### src/rtl/if_id_queue_pkg.sv
// Shared types and constants for the IF/ID instruction queue.
// An entry packs {PC, PC4, Inst} with PC in the most significant word.
package if_id_queue_pkg;

    localparam int unsigned ENTRY_W  = 96;
    localparam logic [31:0] NOP_INST = 32'h0000_0000;

    localparam int unsigned INST_LSB = 0;
    localparam int unsigned INST_MSB = 31;
    localparam int unsigned PC4_LSB  = 32;
    localparam int unsigned PC4_MSB  = 63;
    localparam int unsigned PC_LSB   = 64;
    localparam int unsigned PC_MSB   = 95;

    typedef enum logic [2:0] {
        OP_IDLE,
        OP_PUSH,
        OP_POP,
        OP_PUSH_POP,
        OP_FLUSH
    } queue_op_t;

    function automatic logic [ENTRY_W-1:0] pack_entry(
        input logic [31:0] pc,
        input logic [31:0] pc4,
        input logic [31:0] inst
    );
        logic [ENTRY_W-1:0] e;
        e = '0;
        e[PC_MSB:PC_LSB]     = pc;
        e[PC4_MSB:PC4_LSB]   = pc4;
        e[INST_MSB:INST_LSB] = inst;
        return e;
    endfunction

endpackage

### src/rtl/if_id_queue_ram.sv
// Entry storage for the IF/ID queue: one synchronous write port, one
// asynchronous read port, contents deliberately not reset.
module if_id_queue_ram
    import if_id_queue_pkg::*;
#(
    parameter int unsigned DEPTH = 4,
    parameter int unsigned AW    = 2
) (
    input  logic               clk,
    input  logic               wr_en,
    input  logic [AW-1:0]      wr_addr,
    input  logic [ENTRY_W-1:0] wr_data,
    input  logic [AW-1:0]      rd_addr,
    output logic [ENTRY_W-1:0] rd_data
);

    logic [ENTRY_W-1:0] mem [DEPTH];

    always_ff @(posedge clk) begin
        if (wr_en) begin
            mem[wr_addr] <= wr_data;
        end
    end

    assign rd_data = mem[rd_addr];

endmodule

### src/rtl/if_id_queue.sv
// IF/ID decoupling queue: buffers fetched {PC, PC4, Inst} tuples in order,
// with valid/ready on both sides and a full flush on a MEM-stage redirect.
module if_id_queue
    import if_id_queue_pkg::*;
#(
    parameter int unsigned DEPTH = 4,
    parameter int unsigned AW    = 2
) (
    input  logic          Clk,
    input  logic          Clrn,
    input  logic          MEM_PCSrc,
    input  logic          IFin_Valid,
    input  logic [31:0]   IFin_PC,
    input  logic [31:0]   IFin_PC4,
    input  logic [31:0]   IFin_Inst,
    output logic          IF_Ready,
    output logic          IDout_Valid,
    output logic [31:0]   IDout_PC,
    output logic [31:0]   IDout_PC4,
    output logic [31:0]   IDout_Inst,
    input  logic          ID_Ready,
    output logic [AW:0]   Q_Count
);

    localparam logic [AW:0] FULL_COUNT = (AW+1)'(DEPTH);

    logic [AW-1:0]      wr_ptr;
    logic [AW-1:0]      rd_ptr;
    logic [ENTRY_W-1:0] head;
    logic               push;
    logic               pop;
    queue_op_t          op;

    // Handshakes depend only on state and MEM_PCSrc, never on ID_Ready,
    // so a decode stall cannot form a combinational loop back into fetch.
    assign IF_Ready    = (Q_Count != FULL_COUNT) && !MEM_PCSrc;
    assign IDout_Valid = (Q_Count != '0) && !MEM_PCSrc;

    assign push = IFin_Valid && IF_Ready;
    assign pop  = IDout_Valid && ID_Ready;

    always_comb begin
        op = OP_IDLE;
        if (MEM_PCSrc) begin
            op = OP_FLUSH;
        end else begin
            unique case ({push, pop})
                2'b10:   op = OP_PUSH;
                2'b01:   op = OP_POP;
                2'b11:   op = OP_PUSH_POP;
                default: op = OP_IDLE;
            endcase
        end
    end

    always_ff @(posedge Clk or negedge Clrn) begin
        if (!Clrn) begin
            wr_ptr  <= '0;
            rd_ptr  <= '0;
            Q_Count <= '0;
        end else begin
            unique case (op)
                OP_FLUSH: begin
                    wr_ptr  <= '0;
                    rd_ptr  <= '0;
                    Q_Count <= '0;
                end
                OP_PUSH: begin
                    wr_ptr  <= wr_ptr + 1'b1;
                    Q_Count <= Q_Count + 1'b1;
                end
                OP_POP: begin
                    rd_ptr  <= rd_ptr + 1'b1;
                    Q_Count <= Q_Count - 1'b1;
                end
                OP_PUSH_POP: begin
                    wr_ptr <= wr_ptr + 1'b1;
                    rd_ptr <= rd_ptr + 1'b1;
                end
                default: ;
            endcase
        end
    end

    if_id_queue_ram #(
        .DEPTH (DEPTH),
        .AW    (AW)
    ) u_ram (
        .clk     (Clk),
        .wr_en   (push),
        .wr_addr (wr_ptr),
        .wr_data (pack_entry(IFin_PC, IFin_PC4, IFin_Inst)),
        .rd_addr (rd_ptr),
        .rd_data (head)
    );

    // Storage is unreset; gating keeps stale or wrong-path words away from ID.
    assign IDout_PC   = IDout_Valid ? head[PC_MSB:PC_LSB]     : '0;
    assign IDout_PC4  = IDout_Valid ? head[PC4_MSB:PC4_LSB]   : '0;
    assign IDout_Inst = IDout_Valid ? head[INST_MSB:INST_LSB] : NOP_INST;

endmodule

### config.mk
export PLATFORM = asap7
export DESIGN_NAME = if_id_queue
export DESIGN_NICKNAME = d
export VERILOG_FILES = /design/src/rtl/if_id_queue_pkg.sv /design/src/rtl/if_id_queue_ram.sv /design/src/rtl/if_id_queue.sv
export SDC_FILE = /design/constraint.sdc
export NUM_CORES = 1
export LEC_CHECK = 0
export BUFFER_PORTS_ARGS = -buffer_cell BUFx4_ASAP7_75t_R
export CORE_UTILIZATION = 60
export CORNER = TC
export CTS_CLUSTER_SIZE = 8
export DETAILED_ROUTE_END_ITERATION = 8
export PLACE_DENSITY = 0.82
export SYNTH_ARGS = -nofsm -noshare
export SYNTH_HDL_FRONTEND = slang
export SYNTH_SLANG_ARGS = --single-unit
### constraint.sdc
# times in ps, capacitances in fF
create_clock -name Clk -period 322 [get_ports Clk]
set_input_delay 64.4 -clock Clk [delete_from_list [all_inputs] [get_ports Clk]]
set_output_delay 64.4 -clock Clk [all_outputs]
set_load 1 [all_outputs]
==> results of run 1 <==
==> cells by family after synthesis <==
| group | after synthesis |
|---|---|
| flip-flops | 391 |
| XOR/XNOR | 3 |
| AO/OA/AOI/OAI | 780 |
| other | 1 |
| buffers and inverters | 615 |
| AND/OR/NAND/NOR | 505 |
==> worst max path at each step <==
stage	startpoint	endpoint	slack (ps)	cells past startpoint
2_1_floorplan	Q_Count[2]	IDout_Inst[10]	14	6
3_3_place_gp	rd_ptr[0]	IDout_PC4[5]	9	6
3_5_place_dp	rd_ptr[0]	IDout_PC4[5]	5	6
4_1_cts	rd_ptr[0]	IDout_PC[3]	-92	6
5_1_grt	rd_ptr[0]	IDout_PC4[13]	-95	7
6_report	rd_ptr[1]	IDout_Inst[4]	-97	5
==> layer usage <==
metal / wire length [um] / up-vias
M4: 968 / 216
M3: 3362 / 1813
M6: 0 / 0
M7: 0 / -
M2: 2297 / 11620
M1: - / 8186
M5: 176 / 0
==> through the flow <==
| step | TNS, ps | area, sq um |
|---|---|---|
| after floorplan | 0 | 276.8 |
| after CTS | -8097 | 319.6 |
| after global placement | 0 | 292.4 |
| after global routing | -8706 | 323.5 |
| after detailed placement | 0 | 292.4 |
| final | -8160 | 323.5 |
==> layout by cell type (no fill, tap or decap), types with 17 or more instances in the layout <==
cell type             count
INVx1_ASAP7_75t_R       390
DFFHQNx1_ASAP7_75t_R    384
AO21x1_ASAP7_75t_R      288
BUFx4_ASAP7_75t_R       198
OA21x2_ASAP7_75t_R      195
OA211x2_ASAP7_75t_R     194
NAND2x1_ASAP7_75t_R     192
AND4x1_ASAP7_75t_R      192
OR3x1_ASAP7_75t_R       104
BUFx2_ASAP7_75t_R       104
AOI21x1_ASAP7_75t_R      99
BUFx16f_ASAP7_75t_R      53
BUFx6f_ASAP7_75t_R       28
BUFx3_ASAP7_75t_R        23
BUFx12f_ASAP7_75t_R      17
==> cell type report <==
cell class | instances | area (sq um) | share of cell area, %
Inverter | 393 | 17.29 | 5.346
Tie cell | 7 | 0.3062 | 0.09466
Multi-Input combinational cell | 1288 | 127.6 | 39.46
Clock inverter | 1 | 0.1458 | 0.04508
Clock buffer | 60 | 17.28 | 5.341
Sequential cell | 391 | 114.6 | 35.44
Tap cell | 158 | 4.607 | 1.424
Timing Repair Buffer | 382 | 41.57 | 12.85
==> worst max-delay path: cells and delay by family (launching register included) <==
kind | cells | cell delay, ps
AO/OA/AOI/OAI | 2 | 86
buffers and inverters | 3 | 82
flip-flops | 1 | 65
==> state kept, by name (all words and copies together), names as in the netlist <==
name	count
u_ram.mem	384
Q_Count	3
rd_ptr	2
wr_ptr	2
==> power by group through the flow <==
stage | combinational [mW] | clock (mW) | sequential [mW]
final | 1.35 | 1.74 | 2.51
after global routing | 1.42 | 1.79 | 2.53
after CTS | 1.32 | 1.73 | 2.51
after detailed placement | 1.27 | 0 | 2.54
after global placement | 1.25 | 0 | 2.53
after floorplan | 1.09 | 0 | 2.51
==> what timing repair did <==
action,in CTS,in global routing
pin swaps,5,3
endpoints found under the hold margin,103,0
hold buffers,99,0
setup buffers,5,5
setup endpoints to repair,98,98
cloned,4,12
resized for setup,36,49
==> results.txt, run 1 <==
- Fraction of final layout cells with drive strength greater than 1: 33.54%
- Aggregate global-route resource usage: 14.11%
* Final clock skew: 11.75 ps
- The number of pins exceeding their max-slew limit in the final report is 0.
- Entering global routing, the biggest net connects 122 pins.
- Counting along the longest clock path gives a buffer depth of 3.
* Final wirelength: 6805 um
- Worst-case headroom to the max-slew limit: between 20 and 30%
* Cell type with the highest aggregate area in the netlist: DFFHQNx1_ASAP7_75t_R
- Worst setup margin: -97.40 ps
- Buffers placed on the I/O ports in this run total 201.
* Global-route wire length before repair: 10330 um
* Mapped Avg Cell Area: approximately 0.12 sq um
* Leading cell types by total area after synthesis: DFFHQNx1_ASAP7_75t_R (40%), AO21x1_ASAP7_75t_R (9.1%), OA211x2_ASAP7_75t_R (8.2%)
- Violations in the final reports: negative setup slack
- WL/cell: 2.539 um
* Die Height: 23.47 um
* Area share of the largest cell type after synthesis: roughly 40%
- Worst EP required: 258 ps
* Count of unresolved DRC violations after routing: 0
- Core outline area: around 460 sq um
* Capture endpoint of the worst hold path: Q_Count[0]
- Overall power of the completed layout: 5.591 mW
- The synthesized netlist devotes 0.1740% of its cell area to XOR and XNOR gates.
- The first detailed-routing pass took 4 iterations.
- CTS H-tree depth: 2
- Internal power comes to ~4.1 mW.
* Remaining Overflow, GRT: 0
- The share of total power dissipated in combinational logic is 24.1%.
- For the finished layout, the period the worst path requires is 419.4 ps.
- The worst register-to-register path ends at u_ram.mem[2][79].
* Cells after DPL: 2494
* Cell Chain, Critical Path: BUFx3 -> BUFx12 -> OA211x2 -> OA21x2 -> BUFx4
* Power per standard cell area: roughly 17000 nW/um^2
* Via/cell ratio: 8.147
- Number of nets in the finished design: 2618
- Sequential share of the synthesized area: 41.46%
- For this design the top-level I/O count stands at between 200 and 250.
- Clock Pin Slew Worst Setup and Hold Paths: 11 ps
* Crit Path Class: reg2out
- Portion of the clock cycle consumed by the worst path in the final layout: 130.2%
- The repair_antennas step left the layout with diodes totalling 0.
- In this run the cell area of the synthesized design comes to approximately 280 sq um.
- Final standard cell utilization of the core: 70.74%
- Initial Utilization: 60.47%
- The flow ran to the end, but the final reports show violations.
- Full die area: about 550 sq um
- Slew of the pin with the lowest slew margin: between 200 and 250 ps
- Max stage delay cell, worst path: DFFASRHQNx1_ASAP7_75t_R
- Global routing's busiest layer: M2
* Setup repair after global routing missed its margin: true
* First DRT Iteration DRCs: around 490
- Timing would allow up to 2.384 GHz.
- Adder-Cell Fraction of Synth Area: 0%
* Combinational family with the most area after synthesis: compound AO/OA/AOI/OAI gates
- Of the total power, registers draw 44.9%.
- Synthesis handed over a netlist of 2295 instances.
- TritonCTS built the clock tree.
- For this block, the via count after detailed routing is between 20000 and 25000.
* Largest stage delay on the critical path: 65 ps
- HPWL after DPL: about 3700 um
* Hold Slack: 5.820 ps
* M2 track demand over resource: ~32%
- Fraction of the mapped netlist area in compound gates: 28.86%
* Hold path cells: 3
- Latest clock arrival within the worst-skew pair: 102 ps
- After synthesis, the netlist uses 26 different library cells.
* Inserted Clock Buffers: 54
- STA classifies the critical path startpoint as a flop.
- Filler cell count in the final layout: about 2200
- The analysis attributes to net switching a power of 1.503 mW.
- Number of violations of the max-capacitance limit: 0
* Arrival time reported for the critical path endpoint: 355 ps
* Most common cell in the synthesized netlist: INVx1_ASAP7_75t_R
* Worst-case register-to-register setup slack: 2 ps
- Post-Layout Cell Count: 2680
- The number of global-route vias before repair came to 19870.
- Type of the worst min-delay path: in2reg
- Number of nets with antenna violations after detailed routing: 0
- HP Start: MEM_PCSrc
* M4 routing resource usage after global routing: between 3 and 4%
- R2r startpoint: Q_Count[0]
* Share of total power consumed by net switching: 26.87%
* Number of cell instances on the worst register-to-register path: 6
- Simple-gate portion of the synthesized area: 17.04%
* Root Buffer Master: BUFx8_ASAP7_75t_R
- STA classifies the critical path endpoint as an output port.
- The congestion estimate from routability-driven global placement came to around 0.55.
* Static Leak: approximately 310 nW
- The floorplan has 79 rows.
- At the placement stage, the worst setup path has a slack of between 4 and 5 ps.
- The area growth from synthesis to layout is 16.98%.
* Clock network fraction of design power: 31.0%
- Horiz. Die Dim: 23.47 um
- After synthesis, the share of flip-flops with an asynchronous set or reset is under 10%.
- IR analysis of the VDD net gives a maximum drop of 8.891 mV.
- Ranked by instance count, the synthesized netlist is headed by INVx1_ASAP7_75t_R (392), DFFHQNx1_ASAP7_75t_R (384), AO21x1_ASAP7_75t_R (288), OA21x2_ASAP7_75t_R (195), OA211x2_ASAP7_75t_R (194).
* Setup-failing EPs final: 98
* Max Fanout on Critical Path: 48
- Synth Warn #: 1
* M3 demand-to-capacity share in global routing: 29.96%
- Clock tree sinks: 391
* Leading register cell type out of synthesis: DFFHQNx1_ASAP7_75t_R
* Final number of hold-violating endpoints: 0
* Synth Register Bits: 391
Note: power is estimated with default switching activity, not from simulation.
==> inputs of run 2 (changes only) <==
--- a/config.mk
+++ b/config.mk
@@ -11,6 +11,7 @@
 export CTS_CLUSTER_SIZE = 8
 export DETAILED_ROUTE_END_ITERATION = 8
 export PLACE_DENSITY = 0.82
+export SETUP_SLACK_MARGIN = 15.0
 export SYNTH_ARGS = -nofsm -noshare
 export SYNTH_HDL_FRONTEND = slang
 export SYNTH_SLANG_ARGS = --single-unit
==> run 2 against run 1 <==
- the run still ends with negative setup slack unresolved
- design area increased by 3.1%
- critical path depth fell by 1
- register-to-register slack lost 12 ps
- via count rose by 2.7%
- sequential power barely moved
- sequential share of layout area shrank 1.1 points
- flip-flop and latch count unchanged
- worst setup slack got worse by 21 ps
- clock skew is 0.67 ps lower
- clock power about the same
- largest cell class unchanged
- largest power group unchanged
==> results.txt, run 2 (synthesized netlist as in run 1, its figures left out) <==
* Worst-case register-to-register setup slack: -9 ps (was 2 ps)
- The initial standard-cell utilization of the core came to 60.47% (unchanged).
- The type of the worst setup path is reg2out (unchanged).
- Full die area: 550.7 sq um (unchanged)
- The routed length per placed instance came to 2.644 um (was 2.539 um).
* Boundary pin count: 202 (unchanged)
* Setup-failing EPs final: 118 (was 98)
- The post-placement cell count came to 2498 (was 2494).
- Number of detailed-routing iterations run before antenna repair: 4 (unchanged)
- Aggregate global-route resource usage: 14.86% (was 14.11%)
- HPWL after DPL: 3750 um (was 3683 um)
- The placeable core region was 457.3 sq um (unchanged).
- The layout cell share with drive strength beyond 1 was 35.77% (was 33.54%).
- The stage delay of the slowest cell on the critical path came to 71 ps (was 65 ps).
* Worst path bufs/invs: 2 (was 3)
- Final design area excluding fillers: 333.5 sq um (was 323.5 sq um)
* Setup repair after global routing missed its margin: true (unchanged)
- Power per standard cell area: 17110 nW/um^2 (was 17290 nW/um^2)
- First DRT Iteration DRCs: 480 (was 488)
- The row count was 79 (unchanged).
* Violations in the final reports: negative setup slack (unchanged)
* Gate family responsible for the most delay along the worst path: compound AO/OA/AOI/OAI gates (unchanged)
* Post-Layout Cell Count: 2702 (was 2680)
- Commonest non-fill, non-tap cells in the layout: INVx1_ASAP7_75t_R (388), DFFHQNx1_ASAP7_75t_R (384), AO21x1_ASAP7_75t_R (288) (was INVx1_ASAP7_75t_R (390), DFFHQNx1_ASAP7_75t_R (384), AO21x1_ASAP7_75t_R (288)).
- Cell Chain, Critical Path: BUFx12 -> OA211x2 -> OA21x2 -> BUFx4 (was BUFx3 -> BUFx12 -> OA211x2 -> OA21x2 -> BUFx4).
- The chip width came to 23.47 um (unchanged).
- Via/cell ratio: 8.301 (was 8.147)
* Arrival time reported for the critical path endpoint: 376 ps (was 355 ps)
* TritonCTS clock tree: done (unchanged)
- The number of flip-flops under the largest register name was 384 (unchanged).
- Static Leak: 337.0 nW (was 314.5 nW)
- Element type at the critical path start: flop (unchanged)
- The insertion delay of the later-clocked pin in the worst-skew pair was 102 ps (about the same).
* Final weighted congestion in routability-driven placement: 0.5524 (was 0.5499)
- The remaining antenna violation count came to 0 (unchanged).
- Slew of the pin with the lowest slew margin: 162.3 ps (was 230.8 ps)
- The overall die height was 23.47 um (unchanged).
* Synth-to-Final Area Change: 20.62% (was 16.98%)
- Clock tree buffer depth: 3 (unchanged)
* Final number of hold-violating endpoints: 0 (unchanged)
- Placed inst area: 292.6 sq um (was 292.4 sq um)
* Number of nets in the finished design: 2640 (was 2618)
* Post-layout min period: 440.5 ps (was 419.4 ps)
- The quantity of I/O buffers inserted on ports was 201 (unchanged).
- Portion of the clock cycle consumed by the worst path in the final layout: 136.8% (was 130.2%)
- The number of antenna repair diodes came to 0 (unchanged).
- The remaining routing DRC violations was 0 (unchanged).
* DP Worst Slack: 15.02 ps (was 4.744 ps)
- The startpoint of the worst setup timing path was rd_ptr[1] (unchanged).
- The power consumption came to 5.707 mW (was 5.591 mW).
- Number of violations of the max-capacitance limit: 0 (unchanged)
* Global-route wire length before repair: 10730 um (was 10330 um)
* Max Slew Vio Count: 0 (unchanged)
- Critical path endpoint: IDout_Inst[0] (was IDout_Inst[4])
- Final standard cell utilization of the core: 72.94% (was 70.74%)
- Most common cell after layout, fill and taps aside: INVx1_ASAP7_75t_R (unchanged)
- The required arrival time at the worst endpoint came to 258 ps (about the same).
- The reg-to-reg critical path startpoint is Q_Count[0] (unchanged).
- The register ranked first by flip-flop count is u_ram.mem (unchanged).
* Clock tree sinks: 391 (unchanged)
- Outcome: finished, violations left (unchanged).
* Max Clk Rate: 2.270 GHz (was 2.384 GHz)
- Remaining Overflow, GRT: 0 (unchanged)
- The total clock buffers created by CTS is 54 (unchanged).
* Max stage delay cell, worst path: OA211x2_ASAP7_75t_R (was DFFASRHQNx1_ASAP7_75t_R)
- Setup TNS after final layout: -8937 ps (was -8160 ps)
- The path depth of the worst reg2reg path is 7 (was 6).
- Clock Pin Slew Worst Setup and Hold Paths: 11 ps (about the same)
- The worst ir drop on vdd was 9.322 mV (was 8.891 mV).
* Max Fanout on Critical Path: 75 (was 48)
* Largest registers: u_ram.mem: 384 flops, Q_Count: 3 flops (unchanged)
- Type of the worst min-delay path: in2reg (unchanged)
- The number of vias in the routed layout is 22430 (was 21840).
- Type of element capturing the critical path: output port (unchanged)
- The tightest slew margin relative to the limit is 49.27% (was 27.86%).
- Worst setup margin: -118.5 ps (was -97.40 ps)
- The clock root buffer was BUFx8_ASAP7_75t_R (unchanged).
* Final wirelength: 7145 um (was 6805 um)
* Vias in the first global route: 20290 (was 19870)
* Crit. path cell count: 4 (was 5)
- CTS H-tree depth: 2 (unchanged)
- The largest net degree at the start of global routing was 106 (was 122).
- The minimum hold slack was 5.505 ps (was 5.820 ps).
* Final clock skew: 11.07 ps (was 11.75 ps)
- R2R Path End: u_ram.mem[2][78] (was u_ram.mem[2][79])
[run 2: cell count changes in the layout (fill, tap and decap cells not counted), moves of 2 or more]
cell and change:
BUFx10_ASAP7_75t_R -2, BUFx12_ASAP7_75t_R +2, BUFx12f_ASAP7_75t_R +20, BUFx16f_ASAP7_75t_R -2
BUFx4_ASAP7_75t_R -46, BUFx4f_ASAP7_75t_R +4, BUFx6f_ASAP7_75t_R +45, INVx1_ASAP7_75t_R -2
INVx3_ASAP7_75t_R +2, NAND2x1_ASAP7_75t_R -40, NAND2x2_ASAP7_75t_R +40
[run 2: power breakdown]
| group | switching (mW) | total [mW] | internal, mW |
|---|---|---|---|
| clock | 0.630 | 1.76 | 1.13 |
| combinational | 0.632 | 1.42 | 0.791 |
| sequential | 0.297 | 2.53 | 2.23 |
| total | 1.56 | 5.71 | 4.15 |
[run 2: area by class of cell]
type | count | area [sq um]
Inverter | 393 | 17.31
Clock buffer | 59 | 17.20
Sequential cell | 391 | 114.6
Clock inverter | 2 | 0.5832
Tie cell | 7 | 0.3062
Fill cell | 2169 | 123.8
Timing Repair Buffer | 404 | 48.92
Tap cell | 158 | 4.607
Multi-Input combinational cell | 1288 | 130.0
[run 2: repair_timing]
item	4_1_cts	5_1_grt
endpoints found under the setup margin	100	101
endpoints found under the hold margin	103	0
setup buffers	5	8
gates resized for setup	161	124
pin swaps	53	116
hold buffers	99	0
gates cloned	21	11
[run 2: worst register-to-register path: stages (launching register included)]
cell                     delay, ps
DFFASRHQNx1_ASAP7_75t_R         63
BUFx3_ASAP7_75t_R               32
NAND2x2_ASAP7_75t_R             16
BUFx3_ASAP7_75t_R               21
OAI21x1_ASAP7_75t_R             21
OR4x1_ASAP7_75t_R               50
BUFx12_ASAP7_75t_R              36
AO21x1_ASAP7_75t_R              78
[run 2: worst min-delay path by stage]
stage                          start  slack [ps]  depth (start not counted)                to
finish                     MEM_PCSrc           6                          3        Q_Count[0]
global route               MEM_PCSrc           3                          3        Q_Count[0]
CTS                        MEM_PCSrc           2                          3        Q_Count[0]
detailed placement  u_ram.mem[2][53]          56                          1  u_ram.mem[2][53]
global placement    u_ram.mem[2][53]          53                          1  u_ram.mem[2][53]
floorplan                       Clrn          43                          0        Q_Count[0]
[run 2: layer usage]
layer	up-vias	routed length (um)	global-route usage, %
M4	258	1003	3.792
M2	11980	2400	34.54
M1	8230	-	-
M6	0	9	0
M7	-	0	0
M5	4	219	3.180
M3	1959	3512	30.87
